$ cat config.mk
export PLATFORM = ihp-sg13g2
export DESIGN_NAME = fetch_sequencer
export DESIGN_NICKNAME = d
export VERILOG_FILES = /design/src/rtl/fetch_sequencer_pkg.sv /design/src/rtl/fetch_sequencer_pc_next_sel.sv /design/src/rtl/fetch_sequencer.sv
export SDC_FILE = /design/constraint.sdc
export NUM_CORES = 1
export LEC_CHECK = 0
export BUFFER_PORTS_ARGS = -buffer_cell sg13g2_buf_2
export CAP_MARGIN = 30
export CORE_MARGIN = 20
export CORE_UTILIZATION = 48
export CTS_CLUSTER_SIZE = 7
export DETAILED_ROUTE_END_ITERATION = 10
export PLACE_DENSITY = 0.78
export REMOVE_ABC_BUFFERS = 1
export SKIP_LAST_GASP = 1
export SLEW_MARGIN = 20
export SYNTH_ARGS = -nofsm -noshare
export SYNTH_HDL_FRONTEND = slang
export SYNTH_SLANG_ARGS = --single-unit
export TNS_END_PERCENT = 30
$ cat constraint.sdc
create_clock -name clk -period 1.34 [get_ports clk]
set_clock_uncertainty 0.05 [all_clocks]
set_input_delay 0.268 -clock clk [delete_from_list [all_inputs] [get_ports clk]]
set_output_delay 0.268 -clock clk [all_outputs]
set_load 0.01 [all_outputs]
$ cat src/rtl/fetch_sequencer_pkg.sv
// Shared types and opcode-bit positions for the fetch sequencer.
package fetch_sequencer_pkg;

  localparam int unsigned PC_W        = 16;
  localparam int unsigned STORE_BIT   = 15;
  localparam int unsigned FLOW_BIT    = 14;
  localparam int unsigned CORESEL_BIT = 13;

  typedef enum logic [1:0] {
    IDLE  = 2'd0,
    FETCH = 2'd1,
    EXEC  = 2'd2
  } state_t;

  // Flow-control encodings of {STORE_BIT, FLOW_BIT}.
  localparam logic [1:0] OP_CALL = 2'b01;
  localparam logic [1:0] OP_RET  = 2'b11;

endpackage

$ cat src/rtl/fetch_sequencer_pc_next_sel.sv
// Program-counter next-value mux: call target, return address or modulo increment.
module pc_next_sel
  import fetch_sequencer_pkg::*;
(
  input  logic [1:0]      i_op,
  input  logic [PC_W-1:0] i_pc,
  input  logic [PC_W-1:0] i_target,
  input  logic [PC_W-1:0] i_stack,
  output logic [PC_W-1:0] o_pc_next
);

  always_comb begin
    o_pc_next = i_pc + 16'd1;
    case (i_op)
      OP_CALL: o_pc_next = i_target;
      OP_RET:  o_pc_next = i_stack;
      default: o_pc_next = i_pc + 16'd1;
    endcase
  end

endmodule

$ cat src/rtl/fetch_sequencer.sv
// Two-cycle FETCH/EXEC instruction sequencer with call/return PC control.
module fetch_sequencer
  import fetch_sequencer_pkg::*;
(
  input  logic            clk,
  input  logic            reset_n,
  input  logic            run,
  input  logic [15:0]     imem_data,
  input  logic [16:0]     dataout_address_and_condition,
  input  logic [15:0]     stack_out,
  output logic [15:0]     imem_addr,
  output logic [15:0]     count_out,
  output logic [15:0]     ram8_out,
  output logic            instr_valid,
  output logic            busy
);

  state_t          r_state;
  logic [PC_W-1:0] r_pc;
  logic [15:0]     r_ir;
  logic            r_valid;
  logic            r_busy;
  logic [PC_W-1:0] w_pc_next;
  logic            w_unused_cond;

  // The condition bit only feeds the downstream stack push value.
  assign w_unused_cond = dataout_address_and_condition[16];

  pc_next_sel u_pc_next_sel (
    .i_op      ({r_ir[STORE_BIT], r_ir[FLOW_BIT]}),
    .i_pc      (r_pc),
    .i_target  (dataout_address_and_condition[15:0]),
    .i_stack   (stack_out),
    .o_pc_next (w_pc_next)
  );

  always_ff @(posedge clk or negedge reset_n) begin
    if (!reset_n) begin
      r_state <= IDLE;
      r_pc    <= '0;
      r_ir    <= '0;
      r_valid <= 1'b0;
      r_busy  <= 1'b0;
    end else begin
      case (r_state)
        IDLE: begin
          if (run) begin
            r_state <= FETCH;
            r_busy  <= 1'b1;
          end
        end
        FETCH: begin
          r_state <= EXEC;
          r_ir    <= imem_data;
          r_valid <= 1'b1;
        end
        EXEC: begin
          r_pc    <= w_pc_next;
          r_valid <= 1'b0;
          if (run) begin
            r_state <= FETCH;
          end else begin
            r_state <= IDLE;
            r_busy  <= 1'b0;
          end
        end
        default: begin
          r_state <= IDLE;
          r_valid <= 1'b0;
          r_busy  <= 1'b0;
        end
      endcase
    end
  end

  assign imem_addr   = r_pc;
  assign count_out   = r_pc;
  assign ram8_out    = r_ir;
  assign instr_valid = r_valid;
  assign busy        = r_busy;

endmodule

$ cat ihp-sg13g2_excerpts/config.mk
# From ihp-sg13g2/config.mk (excerpt)
# The design's config.mk overrides what is set with ?=.
export DONT_USE_CELLS += \
sg13g2_lgcp_1 \
sg13g2_sighold \
sg13g2_slgcp_1 \
sg13g2_dfrbp_2
export IO_PLACER_V ?= Metal2
export IO_PLACER_H ?= Metal3
export CORE_MARGIN ?= 17.5
export PLACE_DENSITY ?= 0.65
export MIN_ROUTING_LAYER    ?= Metal2
export MAX_ROUTING_LAYER    ?= Metal5
$ cat ihp-sg13g2_excerpts/tech.lef
# From ihp-sg13g2/lef/sg13g2_tech.lef (excerpt)
LAYER Metal1
  TYPE ROUTING ;
  DIRECTION HORIZONTAL ;
  PITCH 0.42 ;
  WIDTH 0.16 ;
END Metal1
LAYER Metal2
  TYPE ROUTING ;
  DIRECTION VERTICAL ;
  PITCH 0.48 ;
  WIDTH 0.20 ;
END Metal2
LAYER Metal3
  TYPE ROUTING ;
  DIRECTION HORIZONTAL ;
  PITCH 0.42 ;
  WIDTH 0.20 ;
END Metal3
LAYER Metal4
  TYPE ROUTING ;
  DIRECTION VERTICAL ;
  PITCH 0.48 ;
  WIDTH 0.20 ;
END Metal4
LAYER Metal5
  TYPE ROUTING ;
  DIRECTION HORIZONTAL ;
  PITCH 0.42 ;
  WIDTH 0.20 ;
END Metal5
# From ihp-sg13g2/lef/sg13g2_stdcell.lef (excerpt)
SITE CoreSite
  CLASS CORE ;
  SIZE 0.48 BY 3.78 ;
END CoreSite
$ cat ihp-sg13g2_excerpts/setRC.tcl
# From ihp-sg13g2/setRC.tcl (excerpt)
# kohm/um and pF/um, for estimates until the routed wires are extracted.
set_layer_rc -layer Metal2 -resistance 2.53519E-03 -capacitance 1.69121E-04
set_layer_rc -layer Metal3 -resistance 1.54329E-03 -capacitance 1.82832E-04
set_layer_rc -layer Metal4 -resistance 6.31424E-04 -capacitance 1.66454E-04
set_layer_rc -layer Metal5 -resistance 6.84051E-04 -capacitance 8.57431E-05
set_wire_rc -signal -resistance 2.07259E-03 -capacitance 1.73072E-04
set_wire_rc -clock -resistance 2.48603E-03 -capacitance 1.44812E-04
$ cat ihp-sg13g2_excerpts/cells.lib
/* Excerpt of the cell library that the flow read, with its values unchanged. Cells: for some kinds
   of gate, the type with the most total area after synthesis of run 1. Some cells of the worst
   setup path after synthesis of run 1 are included. Delay tables are given for some arcs of that
   path. Of an arc's conditions, only those that set its delay on the path are kept. Everything else
   is left out. */
/* ihp-sg13g2/lib/sg13g2_stdcell_typ_1p20V_25C.lib */
library (sg13g2_stdcell_typ_1p20V_25C) {
  delay_model : table_lookup;
  capacitive_load_unit (1,pf);
  leakage_power_unit : "1pW";
  time_unit : "1ns";
  voltage_unit : "1V";
  nom_temperature : 25;
  nom_voltage : 1.2;
  operating_conditions (sg13g2_stdcell_typ_1p20V_25C) {
    process : 1;
    temperature : 25;
    voltage : 1.2;
  }
  lu_table_template (TIMING_DELAY_7x7ds1) {
    variable_1 : input_net_transition;
    variable_2 : total_output_net_capacitance;
  }
  cell (sg13g2_buf_1) {
    area : 7.2576;
    cell_leakage_power : 110.317;
    pin (X) {
      direction : "output";
      function : "A";
      max_capacitance : 0.3;
    }
    pin (A) {
      direction : "input";
      capacitance : 0.00226339;
    }
  }
  cell (sg13g2_dfrbpq_1) {
    area : 48.9888;
    cell_leakage_power : 510.516;
    pin (Q) {
      direction : "output";
      function : "IQ";
      max_capacitance : 0.3;
    }
    pin (CLK) {
      direction : "input";
      capacitance : 0.00276968;
    }
    pin (D) {
      direction : "input";
      capacitance : 0.00141962;
    }
    pin (RESET_B) {
      direction : "input";
      capacitance : 0.00508666;
    }
    ff (IQ,IQN) {
      clear : "RESET_B'";
      clocked_on : "CLK";
      next_state : "D";
    }
  }
  cell (sg13g2_mux2_1) {
    area : 18.144;
    cell_leakage_power : 246.339;
    pin (X) {
      direction : "output";
      function : "(!S*A0)+(S*A1)";
      max_capacitance : 0.3;
      timing () {
        related_pin : "S";
        timing_sense : negative_unate;
        timing_type : combinational;
        when : "(A0 * !A1)";
        cell_fall (TIMING_DELAY_7x7ds1) {
          index_1 ("0.0186, 0.0966, 0.174, 0.3294, 0.6408, 1.263, 2.5074");
          index_2 ("0.001, 0.0234, 0.039, 0.0648, 0.108, 0.18, 0.3");
          values ( \
            "0.138607, 0.204684, 0.240811, 0.299048, 0.395457, 0.555442, 0.821987", \
            "0.171992, 0.237997, 0.274246, 0.332492, 0.428918, 0.58914, 0.855724", \
            "0.193266, 0.259153, 0.295551, 0.353757, 0.450214, 0.610351, 0.876965", \
            "0.223782, 0.289763, 0.326061, 0.384371, 0.480781, 0.640974, 0.90745", \
            "0.268417, 0.334422, 0.370815, 0.429111, 0.525507, 0.685743, 0.952196", \
            "0.330238, 0.396961, 0.433315, 0.491585, 0.588106, 0.748273, 1.01484", \
            "0.412935, 0.481315, 0.517845, 0.576458, 0.672935, 0.833431, 1.0999" \
          );
        }
      }
    }
    pin (A0) {
      direction : "input";
      capacitance : 0.00278055;
    }
    pin (A1) {
      direction : "input";
      capacitance : 0.00288461;
    }
    pin (S) {
      direction : "input";
      capacitance : 0.00505031;
    }
  }
  cell (sg13g2_nand4_1) {
    area : 10.8864;
    pin (Y) {
      direction : "output";
      function : "!(A*B*C*D)";
      max_capacitance : 0.3;
      timing () {
        related_pin : "D";
        timing_sense : negative_unate;
        timing_type : combinational;
        cell_fall (TIMING_DELAY_7x7ds1) {
          index_1 ("0.0186, 0.0966, 0.174, 0.3294, 0.6408, 1.263, 2.5074");
          index_2 ("0.001, 0.0234, 0.039, 0.0648, 0.108, 0.18, 0.3");
          values ( \
            "0.0829563, 0.26089, 0.383439, 0.585524, 0.924268, 1.4886, 2.429", \
            "0.108794, 0.289985, 0.412895, 0.615797, 0.954387, 1.51909, 2.45905", \
            "0.1265, 0.313436, 0.436884, 0.639755, 0.978807, 1.54337, 2.48389", \
            "0.15249, 0.354015, 0.480567, 0.684932, 1.02435, 1.58912, 2.53059", \
            "0.187634, 0.422377, 0.557601, 0.77073, 1.11463, 1.68012, 2.62139", \
            "0.228723, 0.531543, 0.685669, 0.918641, 1.28188, 1.86062, 2.80524", \
            "0.284925, 0.693449, 0.885356, 1.15815, 1.56272, 2.18255, 3.1595" \
          );
        }
      }
    }
    pin (A) {
      direction : "input";
      capacitance : 0.00287103;
    }
    pin (B) {
      direction : "input";
      capacitance : 0.00301034;
    }
    pin (C) {
      direction : "input";
      capacitance : 0.00302907;
    }
    pin (D) {
      direction : "input";
      capacitance : 0.00299934;
    }
  }
}
Use of the excerpt's cells after synthesis of run 1
- instances and area (cell ; number ; total area (um^2)):
    dfrbpq_1 ; 36 ; 1763.6
    mux2_1 ; 29 ; 526.2
    buf_1 ; 28 ; 203.2
    nand4_1 ; 7 ; 76.2
    types not in the excerpt (19) ; 108 ; 988.5
    all cells ; 208 ; 3557.7

Worst setup path after synthesis of run 1, arc by arc
OpenSTA, ideal clock, no wires.
- kind: flip-flop to flip-flop
- launch clock arrival: 0.0000 ns
- arcs (cell ; timing arc ; transitions ; slew at the input (ns) ; fanout ; load (pF) ; cell delay (ns)):
    dfrbpq_1 ; CLK->Q ; rise->rise ; 0.0000 ; 9 ; 0.0325 ; 0.2378
    nand4_1 ; D->Y ; rise->fall ; 0.1396 ; 7 ; 0.0202 ; 0.2762
    nor4_1 ; B->Y ; fall->rise ; 0.2546 ; 1 ; 0.0051 ; 0.2164
    mux2_1 ; S->X ; rise->fall ; 0.1639 ; 1 ; 0.0029 ; 0.1962
    a221oi_1 ; B1->Y ; fall->rise ; 0.0354 ; 1 ; 0.0014 ; 0.1049
- arrival: 1.0315 ns
- data required time: 1.1512 ns
- slack: 0.1197 ns

==> results of run 1 <==
-- sequential cells by signal (all words and copies together) (netlist names) --
signal / cells
busy: 1
count_out: 16
instr_valid: 1
r_state: 2
ram8_out: 16
-- cell usage in the layout (no fill, tap or decap), drive strengths merged --
cell type / Yosys / layout
or4: 2 / 2
a22oi: 10 / 10
inv: 7 / 11
nand2: 11 / 11
a221oi: 3 / 3
dfrbpq: 36 / 36
or2: 2 / 2
o21ai: 19 / 19
nor2: 13 / 13
nand3: 8 / 8
nor4: 6 / 6
nand4: 7 / 7
and4: 1 / 1
nand2b: 5 / 5
mux2: 29 / 29
a21o: 1 / 1
and3: 2 / 2
buf: 28 / 143
a21oi: 6 / 6
nor2b: 4 / 4
nor3: 7 / 7
nand3b: 1 / 1
-- stage by stage --
step                      utilization  instances
after floorplan                     -        180
after global placement         0.6300        313
after detailed placement       0.6300        313
after CTS                      0.6513        326
after global routing           0.6526        327
final                          0.6526        327
-- area by class of cell --
type / instances / area (um2) / share of cell area
Sequential cell: 36 / 1764 / 0.3782
Multi-Input combinational cell: 137 / 1553 / 0.3331
Timing Repair Buffer: 134 / 1156 / 0.2479
Clock buffer: 9 / 130.6 / 0.02802
Inverter: 7 / 38.10 / 0.008171
Clock inverter: 4 / 21.77 / 0.004669
-- cell families (layout without fill, tap and decap cells) --
kind of cell           Yosys count  after routing  share of synthesized area
AND/OR/NAND/NOR                 69             69                     0.1785
buffers and inverters           35            154                    0.06783
multiplexers                    29             29                     0.1479
AO/OA/AOI/OAI                   39             39                     0.1101
flip-flops                      36             36                     0.4957
-- power breakdown --
part / switching, uW / internal, uW
Combinational: 523 / 494
Clock: 245 / 255
Sequential: 132 / 1760
-- worst min path at each step --
stage | slack (ns) | cells after the start | end
floorplan | 0.22 | 1 | instr_valid
global placement | 0.23 | 2 | instr_valid
detailed placement | 0.24 | 2 | busy
CTS | 0.18 | 3 | ram8_out[14]
global route | 0.18 | 2 | ram8_out[7]
finish | 0.18 | 3 | ram8_out[14]
-- per-layer routing --
layer / track usage / part of all wire / vias up
Metal1: - / - / 996
Metal2: 0.2055 / 0.61 / 771
Metal3: 0.09959 / 0.39 / 14
Metal4: 0 / 0.0048 / 0
Metal5: 0 / 0 / -
-- worst max-delay path: cells and delay by family, from the launching register on --
family          cells  cell delay [ns]
simple gates        2             0.45
flops               1             0.22
mux                 1             0.20
compound gates      1             0.12
==> impl_metrics.yaml, run 1 <==
layout:
  fillers: 376
  area_delta_synth_final_pct: 31.06
  finish.instance_area_mm2: 0.004663
  nNetsFinal: 377
  n_antenna_cell: 0
  final_layout_size_suffix_gt1_frac: 0.3394
pwr:
  peakVddDrop_uv: 4045
  power_density_mw_per_mm2: 731.1
  leakagePower_uw: 0.1816
  p_total_uw: 3409
placement:
  dpl-instance-area_mm2: 0.004502
  gp_congestion: 0.5585
  place_hpwl_um: 6930
  port_buffers: 100
  pre_cts_slack_ns: 0.1348
worst_hold_path:
  hp-start: "imem_data[14]"
  timing.hold.worst.class: "in -> reg"
routing:
  ant_nets: 0
  wl_metal4_um: 40
  metal3_length_um: 3242
  post-route-drc-count: 0
  drt_iter0_drc: 87
  firstDrtPassIters: 4
  drt_wl_total_um: 8356
  wl_metal2_um: 5073
  post_drt_via_cell_ratio: 5.446
  vias: 1781
  post_drt_wl_per_cell_um: 25.55
yosys:
  synth_top_cell_area_share: 0.4957
  synth-seq-cells: 36
  yosys-top-cells-count: "36 x dfrbpq_1, 29 x mux2_1, 28 x buf_1"
  ys_seq_area_frac: 0.4957
  ys_types: 23
  syn_avg_cell_area_um2: 17.11
  yosys.cell_count.top_type: "dfrbpq_1"
  yosysTopAreaCell: "dfrbpq_1"
  ys.flop_type: "dfrbpq_1"
  synthCells: 208
  yosys_warnings: 1
  synth_area_mm2: 0.003558
  synthTopCellsByArea: "dfrbpq_1 50%, mux2_1 15%, buf_1 5.7%"
sta:
  tns_ns: 0
  rsz0062_at_grt: "false"
  holdWs_ns: 0.1754
  slew_headroom: 0.9035
  drv_fanout: 0
  finalCritPeriodShare: 0.8924
  max_freq_mhz: 836.3
  worst_slack_ns: 0.1442
  finalSetupViolations: 0
  min_period_ns: 1.196
  finalMaxSlewViolations: 0
  worstMarginPinSlew_ns: 0.2420
  hold_violations: 0
global_routing:
  gr-usage-all-layers: 0.07278
  grt_max_degree: 9
  grt-ovfl-total: 0
  antenna_found_initial: 0
  grt_pass1_wl_um: 12780
  grt_pass1_vias: 1889
clock_tree:
  cts_tree: "built"
  cts_max_path_buffers: 2
  ctsHoldBuffers: 0
  ctsResizeCount: 0
  clk_latency_ns: 0.21
  cts_inserted_buffers: 9
  cts.clk_slew.worst_paths_ns: 0.04
  postCtsSetupRepairBufs: 0
  root_buffer: "buf_4"
  cts_sinks: 36
  cts_max_level: 3
die:
  tapCellCount: 0
  ioPinCount: 102
  die_x_um: 126.1
  dieArea_mm2: 0.01590
  die_h_um: 126.1
  num_rows: 22
  core_area_mm2: 0.007145
  start_util: 0.4980
worst_setup_path:
  cp_data_arrival_time_ns: 1.21
  cpPeakStageDelay_ns: 0.24
  cp-endpoint: "count_out[15]"
  r2r_cells: 4
  cp_cell_sequence: "nand3_1 > nor4_1 > mux2_1 > a221oi_1"
  path_max_fanout: 6
  critPathKind: "reg -> reg"
  ff2ff_setup_slack_ns: 0.14
  worst_ep_required_time_ns: 1.36
  start_kind: "register"
  r2r_start: "count_out[6]"
  startpoint: "count_out[6]"
  endpoint_kind: "register"
  r2r_end: "count_out[15]"
  crit_slowest_cell: "nand3_1"
run:
  cap_violations: 0
outcome:
  status: "complete, no violations"
(Power assumes the default switching activity.)
==> inputs of run 2 (changes only) <==
--- a/config.mk
+++ b/config.mk
@@ -7,11 +7,13 @@
 export LEC_CHECK = 0
 export BUFFER_PORTS_ARGS = -buffer_cell sg13g2_buf_2
 export CAP_MARGIN = 30
+export CELL_PAD_IN_SITES_DETAIL_PLACEMENT = 0
+export CELL_PAD_IN_SITES_GLOBAL_PLACEMENT = 2
 export CORE_MARGIN = 20
-export CORE_UTILIZATION = 48
+export CORE_UTILIZATION = 29
 export CTS_CLUSTER_SIZE = 7
 export DETAILED_ROUTE_END_ITERATION = 10
-export PLACE_DENSITY = 0.78
+export PLACE_DENSITY = 0.77
 export REMOVE_ABC_BUFFERS = 1
 export SKIP_LAST_GASP = 1
 export SLEW_MARGIN = 20
==> impl_metrics.yaml, run 2 (synthesis gave the netlist of run 1 again) <==
sta:
  finalSetupViolations: 0
  rsz0062_at_grt: "false"
  finalCritPeriodShare: 0.9098
  hold_violations: 0
  finalMaxSlewViolations: 0
  max_freq_mhz: 820.2
  drv_fanout: 0
  min_period_ns: 1.219
  worstMarginPinSlew_ns: 0.2678
  slew_headroom: 0.8932
  tns_ns: 0
worst_setup_path:
  r2r_end: "count_out[15]"
  cp_data_arrival_time_ns: 1.25
  r2r_cells: 5
  worst_ep_required_time_ns: 1.38
  path_max_fanout: 7
  cp-endpoint: "count_out[15]"
  ff2ff_setup_slack_ns: 0.12
  start_kind: "register"
  r2r_start: "count_out[1]"
  critPathKind: "reg -> reg"
  endpoint_kind: "register"
  startpoint: "count_out[1]"
die:
  core_area_mm2: 0.01168
  die_x_um: 150.8
  dieArea_mm2: 0.02273
  ioPinCount: 102
  num_rows: 28
  tapCellCount: 0
  start_util: 0.3045
  die_h_um: 150.8
layout:
  nNetsFinal: 377
  final_layout_size_suffix_gt1_frac: 0.3609
  final_common_cell: "buf_2"
  layout_common_cells: "107 x buf_2, 36 x dfrbpq_1, 29 x mux2_1, 27 x buf_1, 19 x o21ai_1"
  utilization: 0.4009
  n_antenna_cell: 0
  fillers: 759
  area_delta_synth_final_pct: 31.67
clock_tree:
  cts_max_path_buffers: 2
  root_buffer: "buf_4"
  cts_max_level: 3
  clk_latency_ns: 0.22
  cts_sinks: 36
  cts.clk_slew.worst_paths_ns: 0.04
  cts_inserted_buffers: 9
  cts_tree: "built"
  postCtsSetupRepairBufs: 0
global_routing:
  grt-ovfl-total: 0
  grt_pass1_vias: 1988
  antenna_found_initial: 0
  grt_pass1_wl_um: 13840
  grt_max_degree: 9
  gr-usage-all-layers: 0.05654
routing:
  ant_nets: 0
  firstDrtPassIters: 4
  drt_wl_total_um: 9577
  post_drt_via_cell_ratio: 5.725
  vias: 1872
  post-route-drc-count: 0
  drt_iter0_drc: 79
  post_drt_wl_per_cell_um: 29.29
run:
  cap_violations: 0
worst_hold_path:
  min_path_cells: 2
  timing.hold.worst.class: "in -> reg"
pwr:
  peakVddDrop_uv: 5324
  leakagePower_uw: 0.4594
  power_density_mw_per_mm2: 735.5
  p_total_uw: 3446
placement:
  port_buffers: 100
  place_hpwl_um: 7820
  gp_congestion: 0.5480
outcome:
  status: "complete, no violations"
==> run 2: layout make-up <==
cell class / instances / area, um2 / share of cell area
flip-flops and latches: 36 / 1764 / 0.3765
clock inverters: 4 / 21.77 / 0.004648
multi-input cells: 137 / 1564 / 0.3338
inverters: 7 / 38.10 / 0.008133
repair buffers: 134 / 1167 / 0.2490
clock buffers: 9 / 130.6 / 0.02789
==> run 2: critical path, stage by stage, from the launching register on <==
cell	delay [ns]
dfrbpq_1	0.19
nand4_1	0.12
buf_1	0.17
nor4_1	0.24
mux2_1	0.21
a221oi_1	0.11
==> run 2: per-layer routing <==
| layer | global-route usage | routed length (um) |
|---|---|---|
| Metal2 | 0.1387 | 5249 |
| Metal3 | 0.09264 | 4314 |
| Metal4 | 0 | 13 |
| Metal5 | 0 | 0 |
==> run 2: power breakdown <==
| group | total [uW] | internal [uW] | switching (uW) |
|---|---|---|---|
| sequential | 1890 | 1760 | 133 |
| clock | 514 | 255 | 259 |
| combinational | 1040 | 497 | 542 |
| total | 3450 | 2510 | 934 |
==> run 2: metrics by stage <==
stage	cell area (um2)	std cells	worst slack, ns	hold slack (ns)
floorplan	3355	180	0.08056	0.2196
CTS	4674	327	0.1106	0.1638
finish	4685	327	0.1208	0.1690
global placement	4521	314	0.1110	0.2381
global route	4685	327	0.01542	0.1519
detailed placement	4521	314	0.1274	0.2466
==> run 2: worst min path at each step <==
stage | startpoint | to | slack [ns]
CTS | imem_data[14] | ram8_out[14] | 0.16
finish | run | r_state[0] | 0.17
global placement | busy | busy | 0.24
floorplan | r_state[1] | instr_valid | 0.22
global route | run | r_state[0] | 0.15
detailed placement | busy | busy | 0.25
==> run 2: repair_timing <==
action | 4_1_cts | 5_1_grt
hold buffers | 0 | 0
setup endpoints to repair | 0 | 1
hold endpoints to repair | 0 | 0
gates resized for setup | 0 | 1
